File: src/rtl/axis_mux_4_arb.sv
// axis_mux_4_arb: round-robin, frame-locked arbiter driving the axis_mux_4 enable/select pair
module axis_mux_4_arb #(
  parameter int MAX_FRAME_LEN = 1024,
  parameter int CNT_WIDTH     = 16,
  parameter int GAP_CYCLES    = 1
) (
  input  logic                 clk,
  input  logic                 rst,
  input  logic                 arb_enable,
  input  logic                 input_0_axis_tvalid,
  input  logic                 input_1_axis_tvalid,
  input  logic                 input_2_axis_tvalid,
  input  logic                 input_3_axis_tvalid,
  input  logic                 output_axis_tvalid,
  input  logic                 output_axis_tready,
  input  logic                 output_axis_tlast,
  output logic                 enable,
  output logic [1:0]           select,
  output logic                 grant_active,
  output logic [CNT_WIDTH-1:0] frame_count,
  output logic                 timeout_err
);
  typedef enum logic [1:0] {IDLE, BUSY, GAP} state_t;
  localparam logic [CNT_WIDTH-1:0] MAX_C = CNT_WIDTH'(MAX_FRAME_LEN);
  localparam logic [3:0] GAP_LAST = 4'(GAP_CYCLES == 0 ? 0 : GAP_CYCLES - 1);
  state_t               state;
  logic [3:0]           req;
  logic [1:0]           last_grant, win, p1, p2, p3;
  logic [3:0]           gap_cnt;
  logic [CNT_WIDTH-1:0] beat_cnt, beat_nxt;
  logic                 fired, beat;
  assign req = {input_3_axis_tvalid, input_2_axis_tvalid, input_1_axis_tvalid, input_0_axis_tvalid};
  assign beat = output_axis_tvalid && output_axis_tready;
  assign grant_active = enable;
  // Round-robin pick starting one past the previous winner; saturating beat count
  always_comb begin
    p1 = last_grant + 2'd1;
    p2 = last_grant + 2'd2;
    p3 = last_grant + 2'd3;
    win = req[p1] ? p1 : req[p2] ? p2 : req[p3] ? p3 : last_grant;
    beat_nxt = &beat_cnt ? beat_cnt : beat_cnt + 1'b1;
  end
  // Grant FSM: IDLE arbitrates, BUSY holds the grant until tlast, GAP spaces frames
  always_ff @(posedge clk or negedge rst) begin
    if (!rst) begin
      state       <= IDLE;
      enable      <= 1'b0;
      select      <= 2'd0;
      last_grant  <= 2'd3;
      frame_count <= '0;
      timeout_err <= 1'b0;
      beat_cnt    <= '0;
      gap_cnt     <= '0;
      fired       <= 1'b0;
    end else begin
      timeout_err <= 1'b0;
      case (state)
        IDLE: if (arb_enable && |req) begin
          select   <= win;
          enable   <= 1'b1;
          beat_cnt <= '0;
          fired    <= 1'b0;
          state    <= BUSY;
        end
        BUSY: if (beat) begin
          if (output_axis_tlast) begin
            enable      <= 1'b0;
            frame_count <= frame_count + 1'b1;
            last_grant  <= select;
            beat_cnt    <= '0;
            gap_cnt     <= '0;
            state       <= GAP_CYCLES > 0 ? GAP : IDLE;
          end else begin
            beat_cnt <= beat_nxt;
            if (beat_nxt == MAX_C && !fired) begin
              timeout_err <= 1'b1;
              fired       <= 1'b1;
            end
          end
        end
        GAP: begin
          gap_cnt <= gap_cnt + 1'b1;
          if (gap_cnt == GAP_LAST) state <= IDLE;
        end
        default: state <= IDLE;
      endcase
    end
  end
endmodule
File: config.mk
export PLATFORM = ihp-sg13g2
export DESIGN_NAME = axis_mux_4_arb
export DESIGN_NICKNAME = d
export VERILOG_FILES = /design/src/rtl/axis_mux_4_arb.sv
export SDC_FILE = /design/constraint.sdc
export NUM_CORES = 1
export LEC_CHECK = 0
export BUFFER_PORTS_ARGS = -buffer_cell sg13g2_buf_4
export CORE_UTILIZATION = 45
export CTS_CLUSTER_DIAMETER = 200
export CTS_CLUSTER_SIZE = 8
export DETAILED_ROUTE_END_ITERATION = 8
export HOLD_SLACK_MARGIN = 0.15
export PLACE_DENSITY = 0.66
export SYNTH_ARGS = -nofsm -noshare
export SYNTH_HDL_FRONTEND = slang
export SYNTH_SLANG_ARGS = --single-unit
File: constraint.sdc
create_clock -name clk -period 1.6 [get_ports clk]
set_input_delay 0.24 -clock clk [delete_from_list [all_inputs] [get_ports clk]]
set_output_delay 0.24 -clock clk [all_outputs]
set_load 0.02 [all_outputs]
==> results of run 1 <==
synthesized netlist by cell type:
| master | instances |
|---|---|
| dfrbpq_1 | 45 |
| o21ai_1 | 31 |
| nand2_1 | 23 |
| nor2_1 | 22 |
| a21oi_1 | 16 |
| nand3_1 | 15 |
| inv_1 | 14 |
| xnor2_1 | 12 |
| nand4_1 | 7 |
| nor4_1 | 7 |
| and4_1 | 6 |
| and2_1 | 5 |
| nor3_1 | 5 |
| xor2_1 | 5 |
| and3_1 | 4 |
| nor2b_1 | 4 |
| buf_1 | 3 |
| nand2b_1 | 3 |
| a21o_1 | 2 |
| buf_8 | 2 |
| nor3_2 | 2 |
| nor4_2 | 2 |
| or3_1 | 2 |
| a21oi_2 | 1 |
| a221oi_1 | 1 |
| buf_2 | 1 |
| nand2b_2 | 1 |
| nand3b_1 | 1 |
| nor2_2 | 1 |
worst register-to-register path, stage delays in order, from the launching register on:
cell and delay [ns]:
dfrbpq_1 0.25, nand4_1 0.20, nor4_2 0.27, and4_1 0.27, nand3_1 0.13, xnor2_1 0.11
path summary, 6_finish.rpt:
check                      slack (ns)  cells past startpoint               to
max                              0.26                      5  frame_count[12]
min                              0.21                      1       gap_cnt[0]
max reg2reg                      0.26                      5  frame_count[12]
min reg2reg                      0.29                      1  frame_count[15]
max in group asynchronous        0.91                      3     beat_cnt[11]
min in group clk                 0.29                      1  frame_count[15]
through the flow:
| stage | instances | total power, mW | worst slack [ns] |
|---|---|---|---|
| after global placement | 284 | 2.26 | 0.270 |
| after CTS | 296 | 2.71 | 0.247 |
| after global routing | 296 | 2.81 | 0.125 |
| after detailed placement | 284 | 2.27 | 0.268 |
| after floorplan | 243 | 2.06 | 0.388 |
| final | 296 | 2.69 | 0.263 |
where the power goes:
part / total [mW] / switching (mW) / internal (mW)
clock: 0.443 / 0.230 / 0.212
sequential: 1.84 / 0.114 / 1.73
combinational: 0.404 / 0.207 / 0.197
layout make-up:
cell class | count | area, sq um
clock inverters | 3 | 16.3
clock buffers | 9 | 131
inverters | 14 | 76.2
fillers | 489 | 3880
multi-input cells | 178 | 1770
flip-flops and latches | 45 | 2200
repair buffers | 47 | 581
metal layers:
layer,GRT usage [%],part of all wire [%]
Metal3,8.87,45
Metal5,0,0
Metal4,0,1.1
Metal2,14.5,54
registers in the layout (all words and copies together), names as in the netlist:
name / count
fired: 1
select: 2
frame_count: 16
enable: 1
state: 2
beat_cnt: 16
timeout_err: 1
gap_cnt: 4
last_grant: 2
logic make-up (layout without fill, tap and decap cells):
logic type,after synthesis,in the layout,synth area share [%]
AND/OR/NAND/NOR,110,110,25.3
AO/OA/AOI/OAI,51,51,11.6
flip-flops,45,45,53.3
buffers and inverters,20,73,3.73
XOR/XNOR,17,17,5.97
==> summary.md, run 1 <==
| Metric | Value |
|---|---|
| Status | `complete, no violations` |
| Syn Nets | `253` |
| Metal2 WL | `3610 um` |
| Worst EP arrival | `1.45 ns` |
| Synthesis-to-finish area growth | `15.7%` |
| Initial antenna violation count | `0` |
| Antenna Cells | `0` |
| Final Cell Area | `4780 sq um` |
| Final ANT Viol Nets | `0` |
| Crit path time final | `1.34 ns` |
| Worst-Margin Slew | `0.297 ns` |
| Share of cells above drive strength 1 | `16.9%` |
| Post_cts resized | `0` |
| Crit path max-delay family | `simple AND/OR/NAND/NOR gates` |
| Core Rows | `24` |
| Required time worst endpoint | `1.71 ns` |
| Global route overflow | `0` |
| Clock Sinks | `45` |
| FF+latch count, synth | `45` |
| Finish-stage setup viols | `0` |
| Via count | `1817` |
| DR WL/cell | `22.5 um` |
| Startpoint Class | `flip-flop` |
| P_leak | `267 nW` |
| Hold crit path type | `input port to asynchronous set/reset pin` |
| Core Util, Final | `55.2%` |
| First-pass GRT wire length | `11000 um` |
| Sequential area share after synthesis | `53.3%` |
| Cell area power density | `563 nW/um^2` |
| Number of global-route vias before repair | `1853` |
| CP peak stage delay | `0.27 ns` |
| Max Freq | `748 MHz` |
| Largest area contributor in the netlist | `dfrbpq_1` |
| Fin. Hold Viols | `0` |
| TNS Setup | `0 ns` |
| DRT Pass-1 Iters | `4` |
| Max-slew violation count | `0` |
| Tot GR Track Use | `5.67%` |
| Bufs on Longest Clock Path | `2` |
| Share of the synthesized area in the top cell type | `53.3%` |
| Average size of a mapped cell | `17.0 sq um` |
| Slew HR | `88.1%` |
| Critical setup path kind | `flip-flop to flip-flop` |
| Crit path max-delay cell type | `nor4_2` |
| Fin Clk Skew | `0.00405 ns` |
| Final Cycle Share | `83.6%` |
| Core Area | `8670 sq um` |
| Ys Warns | `1` |
| Largest net degree at the start of global routing | `9` |
| Synthesized area | `4130 sq um` |
| Hold_ws | `0.212 ns` |
| Die width | `131 um` |
| Final GP Congestion | `0.517` |
| CTS clock-pin slew for the worst setup and hold paths | `0.04 ns` |
| CP startpoint | `frame_count[0]` |
| Crit path cell chain | `nand4_1 > nor4_2 > and4_1 > nand3_1 > xnor2_1` |
| DR WL Metal4 | `76 um` |
| Well tap count | `0` |
| Final wirelength | `6660 um` |
| Peak VDD IR | `4.96 mV` |
| Hold bufs inserted after CTS | `0` |
| Maximum capacitance violations | `0` |
| Commonest non-fill, non-tap cells in the layout | `45 x dfrbpq_1, 39 x buf_4, 31 x o21ai_1, 23 x nand2_1, 22 x nor2_1` |
| Port Buffer Count | `30` |
| Crit path buffers/inverters | `0` |
| CP endpoint kind | `flip-flop` |
| Nets | `305` |
| Drt drc | `0` |
| Num CTS Buffers | `9` |
| Effective utilization at floorplan | `47.7%` |
| Routed Metal3 length | `2980 um` |
| CTS tree | `done` |
| Worst-skew pair later-pin latency | `0.22 ns` |
| Clock tree root buffer cell | `buf_4` |
| Initial DRC Count | `98` |
| Boundary Pins | `31` |
| Mapped Cells | `243` |
| Unique masters post-synth | `29` |
| Main area contributors after synthesis | `dfrbpq_1 53%, o21ai_1 6.8%, xnor2_1 4.2%` |
| RR Startpoint | `frame_count[0]` |
| Cell area after placement | `4640 sq um` |
| Die Height | `131 um` |
| RSZ-0062 raised after global routing | `no` |
| Die area | `17100 sq um` |
| CP max FO | `6` |
| Postcts setup bufs | `0` |
| Htree depth | `3` |
| Post-DP HPWL | `5080 um` |
| Most common cell after layout, fill and taps aside | `dfrbpq_1` |
| DR vias/cell | `6.14` |
| Pins over their fanout limit | `0` |
Power figures use the tool's default switching activity.
==> inputs of run 2 (changes only) <==
==> constraint.sdc (replaced) <==
create_clock -name clk -period 1.3 [get_ports clk]
set_input_delay 0.195 -clock clk [delete_from_list [all_inputs] [get_ports clk]]
set_output_delay 0.195 -clock clk [all_outputs]
set_load 0.02 [all_outputs]
==> run 2 against run 1 <==
Against the previous run:
- setup slack worse by 0.16 ns
- combinational power up 38%
- largest cell class unchanged
- wire length up 4.4%
- largest power group unchanged
- total power up 25%
- worst hold slack worse by 0.028 ns
- maximum frequency up 12%
- clock power up 24%
- flip-flop and latch count unchanged
==> summary.md, run 2 (same netlist as run 1, synthesis figures left out) <==
| Metric | Value |
|---|---|
| Crit path buffers/inverters | `1 (was 0)` |
| Well tap count | `0 (unchanged)` |
| CTS tree | `done (unchanged)` |
| Die area | `17100 sq um (unchanged)` |
| Effective utilization at floorplan | `47.7% (unchanged)` |
| Worst-skew pair later-pin latency | `0.22 ns (about the same)` |
| Number of global-route vias before repair | `1951 (was 1853)` |
| Cell area power density | `683 nW/um^2 (was 563 nW/um^2)` |
| Core Area | `8670 sq um (unchanged)` |
| P_leak | `258 nW (was 267 nW)` |
| Initial antenna violation count | `0 (unchanged)` |
| Worst EP arrival | `1.29 ns (was 1.45 ns)` |
| Drt drc | `0 (unchanged)` |
| Htree depth | `3 (unchanged)` |
| Worst-Margin Slew | `0.270 ns (was 0.297 ns)` |
| R2r endpoint | `beat_cnt[1] (was frame_count[12])` |
| Slew HR | `89.2% (was 88.1%)` |
| Final ANT Viol Nets | `0 (unchanged)` |
| Peak VDD IR | `17.8 mV (was 4.96 mV)` |
| Status | `complete, no violations (unchanged)` |
| Crit path time final | `1.20 ns (was 1.34 ns)` |
| Overall power | `3.35 mW (was 2.69 mW)` |
| DRT Pass-1 Iters | `4 (unchanged)` |
| Required time worst endpoint | `1.39 ns (was 1.71 ns)` |
| Antenna Cells | `0 (unchanged)` |
| CP peak stage delay | `0.24 ns (was 0.27 ns)` |
| Tot GR Track Use | `5.92% (was 5.67%)` |
| Max Used Layer | `Metal4 (unchanged)` |
| R2r worst-path depth | `6 (was 5)` |
| Port Buffer Count | `30 (unchanged)` |
| Most common cell after layout, fill and taps aside | `dfrbpq_1 (unchanged)` |
| Largest net degree at the start of global routing | `9 (unchanged)` |
| DR WL Metal4 | `95 um (was 76 um)` |
| Maximum capacitance violations | `0 (unchanged)` |
| Num CTS Buffers | `9 (unchanged)` |
| Nets | `323 (was 305)` |
| Crit path cell chain | `and4_1 > nand3_1 > nor3_2 > buf_2 > a21oi_1 > o21ai_1 (was nand4_1 > nor4_2 > and4_1 > nand3_1 > xnor2_1)` |
| RR Startpoint | `beat_cnt[10] (was frame_count[0])` |
| Bufs on Longest Clock Path | `2 (unchanged)` |
| Share of cells above drive strength 1 | `15.3% (was 16.9%)` |
| Max Freq | `836 MHz (was 748 MHz)` |
| Final wirelength | `6960 um (was 6660 um)` |
| Clock tree root buffer cell | `buf_4 (unchanged)` |
| Core Rows | `24 (unchanged)` |
| Die width | `131 um (unchanged)` |
| Biggest regs | `beat_cnt (16), frame_count (16), gap_cnt (4) (unchanged)` |
| Finish-stage setup viols | `0 (unchanged)` |
| Pins over their fanout limit | `0 (unchanged)` |
| Die Height | `131 um (unchanged)` |
| Synthesis-to-finish area growth | `18.8% (was 15.7%)` |
| Clock Sinks | `45 (unchanged)` |
| CP max FO | `8 (was 6)` |
| Post-DP HPWL | `5340 um (was 5080 um)` |
| RSZ-0062 raised after global routing | `no (unchanged)` |
| Crit path max-delay family | `simple AND/OR/NAND/NOR gates (unchanged)` |
| Via count | `1891 (was 1817)` |
| Metal2 WL | `3650 um (was 3610 um)` |
| Boundary Pins | `31 (unchanged)` |
| Final Cycle Share | `92.0% (was 83.6%)` |
| Critical setup path kind | `flip-flop to flip-flop (unchanged)` |
| Initial DRC Count | `76 (was 98)` |
| Final GP Congestion | `0.501 (was 0.517)` |
| Commonest non-fill, non-tap cells in the layout | `45 x dfrbpq_1, 39 x buf_4, 33 x buf_1, 31 x o21ai_1, 23 x nand2_1 (was 45 x dfrbpq_1, 39 x buf_4, 31 x o21ai_1, 23 x nand2_1, 22 x nor2_1)` |
| Hold_ws | `0.184 ns (was 0.212 ns)` |
| Crit path max-delay cell type | `and4_1 (was nor4_2)` |
| Hold crit path type | `input port to asynchronous set/reset pin (unchanged)` |
| Startpoint Class | `flip-flop (unchanged)` |
| First-pass GRT wire length | `11700 um (was 11000 um)` |
| CP endpoint kind | `flip-flop (unchanged)` |
| DR vias/cell | `6.02 (was 6.14)` |
| Filler Cells Inserted | `493 (was 489)` |
| DR WL/cell | `22.2 um (was 22.5 um)` |
| Fin Clk Skew | `0.00207 ns (was 0.00405 ns)` |
| Reg2reg setup slack | `0.10 ns (was 0.26 ns)` |
| Global route overflow | `0 (unchanged)` |
| CTS clock-pin slew for the worst setup and hold paths | `0.04 ns (about the same)` |
| Fin. Hold Viols | `0 (unchanged)` |
| Routed Metal3 length | `3210 um (was 2980 um)` |
| Max-slew violation count | `0 (unchanged)` |
## run 2: changes by cell type in the layout (fill, tap and decap cells not counted), sizes merged
cell / previous run / this run
buf: 56 / 74
## run 2: through the flow
step	TNS, ns	setup WS (ns)	util [%]	cell area [sq um]	instances
detailed placement	-0.00241	-0.00241	54.7	4740	299
global route	0	0.00376	56.7	4910	314
CTS	0	0.0164	56.4	4890	311
finish	0	0.104	56.7	4910	314
global placement	0	0.0132	54.7	4740	299
floorplan	0	0.0883	-	4130	243
## run 2: worst max-delay path by stage
stage / depth (start not counted) / slack, ns / startpoint / end
global route: 7 / 0.004 / beat_cnt[1] / beat_cnt[2]
finish: 6 / 0.10 / beat_cnt[10] / beat_cnt[1]
CTS: 5 / 0.02 / frame_count[2] / frame_count[15]
floorplan: 5 / 0.09 / frame_count[0] / frame_count[12]
detailed placement: 6 / -0.002 / output_axis_tready / frame_count[15]
global placement: 6 / 0.01 / output_axis_tready / frame_count[12]
## run 2: worst reg2reg max path: cells and delay by family, from the launching register on
family                 cells  stage delay (ns)
AOI/OAI and AO/OA          2             0.15
and+or+nand+nor            3             0.53
DFF                        1             0.23
buffers and inverters      1             0.16
## run 2: power by group
group          switching (mW)  internal [mW]
clock network           0.290          0.261
logic                   0.290          0.268
registers               0.117           2.13
## run 2: repair_timing
| action | 4_1_cts | 5_1_grt |
|---|---|---|
| endpoints found under the setup margin | 0 | 5 |
| hold buffers | 0 | 0 |
| setup buffers | 0 | 3 |
| resized for setup | 0 | 0 |
## run 2: metal layers
layer / vias to the layer above / track usage (%)
Metal5: - / 0
Metal4: 0 / 0
Metal3: 25 / 9.60
Metal2: 836 / 14.7
Metal1: 1030 / -
## run 2: layout make-up
type                            count  area (sq um)  share of cell area [%]
Timing Repair Buffer               65           708                    14.4
Sequential cell                    45          2200                    44.9
Multi-Input combinational cell    178          1770                    36.1
Clock inverter                      3          16.3                   0.333
Clock buffer                        9           131                    2.66
Inverter                           14          76.2                    1.55
==> inputs of run 3 (changes only) <==
--- a/config.mk
+++ b/config.mk
@@ -11,7 +11,8 @@
 export CTS_CLUSTER_SIZE = 8
 export DETAILED_ROUTE_END_ITERATION = 8
 export HOLD_SLACK_MARGIN = 0.15
-export PLACE_DENSITY = 0.66
+export PLACE_DENSITY = 0.72
+export RECOVER_POWER = 50
 export SYNTH_ARGS = -nofsm -noshare
 export SYNTH_HDL_FRONTEND = slang
 export SYNTH_SLANG_ARGS = --single-unit
==> run 3 against run 2 <==
Against the previous run:
- first-iteration DRC count rose by 42%
- total power fell by 0.93%
- critical path depth fell by 1
- clock skew rose by 0.0053 ns
- clock-buffer cell count did not move
- via count rose by 1.6%
- clock power rose by 2%
- utilization fell by 0.84 points
- largest power group unchanged
==> summary.md, run 3 (same netlist as run 1, synthesis figures left out) <==
| Metric | Value |
|---|---|
| Status | `complete, no violations (unchanged)` |
| Startpoint Class | `flip-flop (unchanged)` |
| Synthesis-to-finish area growth | `17.0% (was 18.8%)` |
| Post-DP HPWL | `5460 um (was 5340 um)` |
| Hold crit path type | `input port to flip-flop (was input port to asynchronous set/reset pin)` |
| Via count | `1922 (was 1891)` |
| Hold bufs inserted after CTS | `0 (unchanged)` |
| Die area | `17100 sq um (unchanged)` |
| Crit path max-delay family | `simple AND/OR/NAND/NOR gates (unchanged)` |
| Final cell count without fillers | `312 (was 314)` |
| CP max FO | `6 (was 8)` |
| TNS Setup | `0 ns (unchanged)` |
| Core Rows | `24 (unchanged)` |
| Well tap count | `0 (unchanged)` |
| Cell area power density | `687 nW/um^2 (was 683 nW/um^2)` |
| Maximum capacitance violations | `0 (unchanged)` |
| DR WL/cell | `22.3 um (was 22.2 um)` |
| Share of cells above drive strength 1 | `13.1% (was 15.3%)` |
| Worst-Margin Slew | `0.258 ns (was 0.270 ns)` |
| R2r worst-path depth | `5 (was 6)` |
| Clock Sinks | `45 (unchanged)` |
| Critical setup path kind | `flip-flop to flip-flop (unchanged)` |
| R2r endpoint | `frame_count[15] (was beat_cnt[1])` |
| CTS tree | `done (unchanged)` |
| Worst EP arrival | `1.27 ns (was 1.29 ns)` |
| Nets | `321 (was 323)` |
| Core Area | `8670 sq um (unchanged)` |
| Max Freq | `859 MHz (was 836 MHz)` |
| Multi-input gate area | `1790 sq um (was 1770 sq um)` |
| Hold path endpoint | `state[0]` |
| Final ANT Viol Nets | `0 (unchanged)` |
| Required time worst endpoint | `1.41 ns (was 1.39 ns)` |
| Final GP Congestion | `0.502 (was 0.501)` |
| Crit path buffers/inverters | `0 (was 1)` |
| Filler Cells Inserted | `480 (was 493)` |
| Slew HR | `89.7% (was 89.2%)` |
| P_leak | `263 nW (was 258 nW)` |
| Global route overflow | `0 (unchanged)` |
| Biggest regs | `beat_cnt (16), frame_count (16), gap_cnt (4) (unchanged)` |
| Initial antenna violation count | `0 (unchanged)` |
| Clock tree root buffer cell | `buf_4 (unchanged)` |
| Metal2 WL | `3630 um (was 3650 um)` |
| DR vias/cell | `6.16 (was 6.02)` |
| Crit path time final | `1.16 ns (was 1.20 ns)` |
| Pins over their fanout limit | `0 (unchanged)` |
| Peak VDD IR | `9.04 mV (was 17.8 mV)` |
| Final wirelength | `6960 um (about the same)` |
| DRT Pass-1 Iters | `4 (unchanged)` |
| Core Util, Final | `55.8% (was 56.7%)` |
| First-pass GRT wire length | `11100 um (was 11700 um)` |
| Worst-skew pair later-pin latency | `0.23 ns (was 0.22 ns)` |
| RR Startpoint | `state[1] (was beat_cnt[10])` |
| Final Cell Area | `4840 sq um (was 4910 sq um)` |
| CP peak stage delay | `0.23 ns (was 0.24 ns)` |
| Largest net degree at the start of global routing | `9 (unchanged)` |
| Die width | `131 um (unchanged)` |
| Final Cycle Share | `89.5% (was 92.0%)` |
| Antenna Cells | `0 (unchanged)` |
| Effective utilization at floorplan | `47.7% (unchanged)` |
| Routed Metal3 length | `3140 um (was 3210 um)` |
| Tot GR Track Use | `5.73% (was 5.92%)` |
| DR WL Metal4 | `192 um (was 95 um)` |
| Num CTS Buffers | `9 (unchanged)` |
| Hold Path Cell Cnt | `4` |
| Most common cell after layout, fill and taps aside | `dfrbpq_1 (unchanged)` |
| Max-slew violation count | `0 (unchanged)` |
| Port Buffer Count | `30 (unchanged)` |
| RSZ-0062 raised after global routing | `no (unchanged)` |
| Die Height | `131 um (unchanged)` |
| Drt drc | `0 (unchanged)` |
| Commonest non-fill, non-tap cells in the layout | `45 x dfrbpq_1, 39 x buf_1, 31 x o21ai_1, 29 x buf_4, 23 x nand2_1 (was 45 x dfrbpq_1, 39 x buf_4, 33 x buf_1, 31 x o21ai_1, 23 x nand2_1)` |
| CP endpoint kind | `flip-flop (unchanged)` |
| Crit path max-delay cell type | `and4_1 (unchanged)` |
| CTS clock-pin slew for the worst setup and hold paths | `0.04 ns (about the same)` |
| Initial DRC Count | `108 (was 76)` |
| Cells after DPL | `298 (was 299)` |
| Boundary Pins | `31 (unchanged)` |
| Fin Clk Skew | `0.00736 ns (was 0.00207 ns)` |
| Overall power | `3.32 mW (was 3.35 mW)` |
| Cell area after placement | `4750 sq um (was 4740 sq um)` |
| Hold path startpoint | `arb_enable` |
| Reg2reg setup slack | `0.14 ns (was 0.10 ns)` |
| Htree depth | `3 (unchanged)` |
| Number of global-route vias before repair | `1876 (was 1951)` |
| Crit path cell chain | `nand2b_2 > nor4_2 > and4_1 > nand3_1 > xnor2_1 (was and4_1 > nand3_1 > nor3_2 > buf_2 > a21oi_1 > o21ai_1)` |
| Fin. Hold Viols | `0 (unchanged)` |
| Sequential Area | `2200 sq um (unchanged)` |
| Finish-stage setup viols | `0 (unchanged)` |
| Bufs on Longest Clock Path | `2 (unchanged)` |
==> run 3: changes by cell type in the layout (fill, tap and decap cells not counted), sizes merged <==
cell,previous run,this run
buf,74,72
==> run 3: worst min-delay path, delay by kind of cell <==
family | cells | cell delay (ns)
buffers and inverters | 2 | 0.11
AO/OA/AOI/OAI | 1 | 0.08
AND/OR/NAND/NOR | 1 | 0.07
==> run 3: final cells by class <==
class,count,area share (%)
flip-flops and latches,45,45.6
multi-input cells,178,36.9
clock buffers,9,2.70
inverters,14,1.58
clock inverters,3,0.338
repair buffers,63,12.9
==> run 3: per-layer routing <==
layer	global-route usage, %	up-vias	share of wire, %
Metal5	0	-	0
Metal3	8.99	51	45
Metal4	0.0547	0	2.8
Metal1	-	1025	-
Metal2	14.6	846	52
==> run 3: timing repair <==
item,4_1_cts,5_1_grt
gates resized for setup,0,1
setup endpoints to repair,0,8
hold endpoints to repair,0,0
setup buffers,0,2
==> run 3: worst max path at each step <==
| stage | startpoint | cells after the start | endpoint | slack, ns |
|---|---|---|---|---|
| 2_1_floorplan | frame_count[0] | 5 | frame_count[12] | 0.09 |
| 3_3_place_gp | output_axis_tready | 6 | frame_count[12] | 0.10 |
| 3_5_place_dp | beat_cnt[4] | 6 | beat_cnt[1] | 0.09 |
| 4_1_cts | beat_cnt[4] | 6 | beat_cnt[3] | 0.07 |
| 5_1_grt | state[0] | 5 | frame_count[15] | 0.03 |
| 6_report | state[1] | 5 | frame_count[15] | 0.14 |
==> run 3: report_power, final <==
group	total, mW	switching [mW]	internal (mW)
registers	2.25	0.127	2.13
clock network	0.564	0.302	0.261
logic	0.505	0.282	0.223
total	3.32	0.711	2.61
==> run 3: stage by stage <==
stage	hold WS [ns]	setup slack, ns
after global placement	0.277	0.101
final	0.258	0.136
after global routing	0.242	0.0252
after detailed placement	0.286	0.0852
after CTS	0.168	0.0689
after floorplan	0.270	0.0883
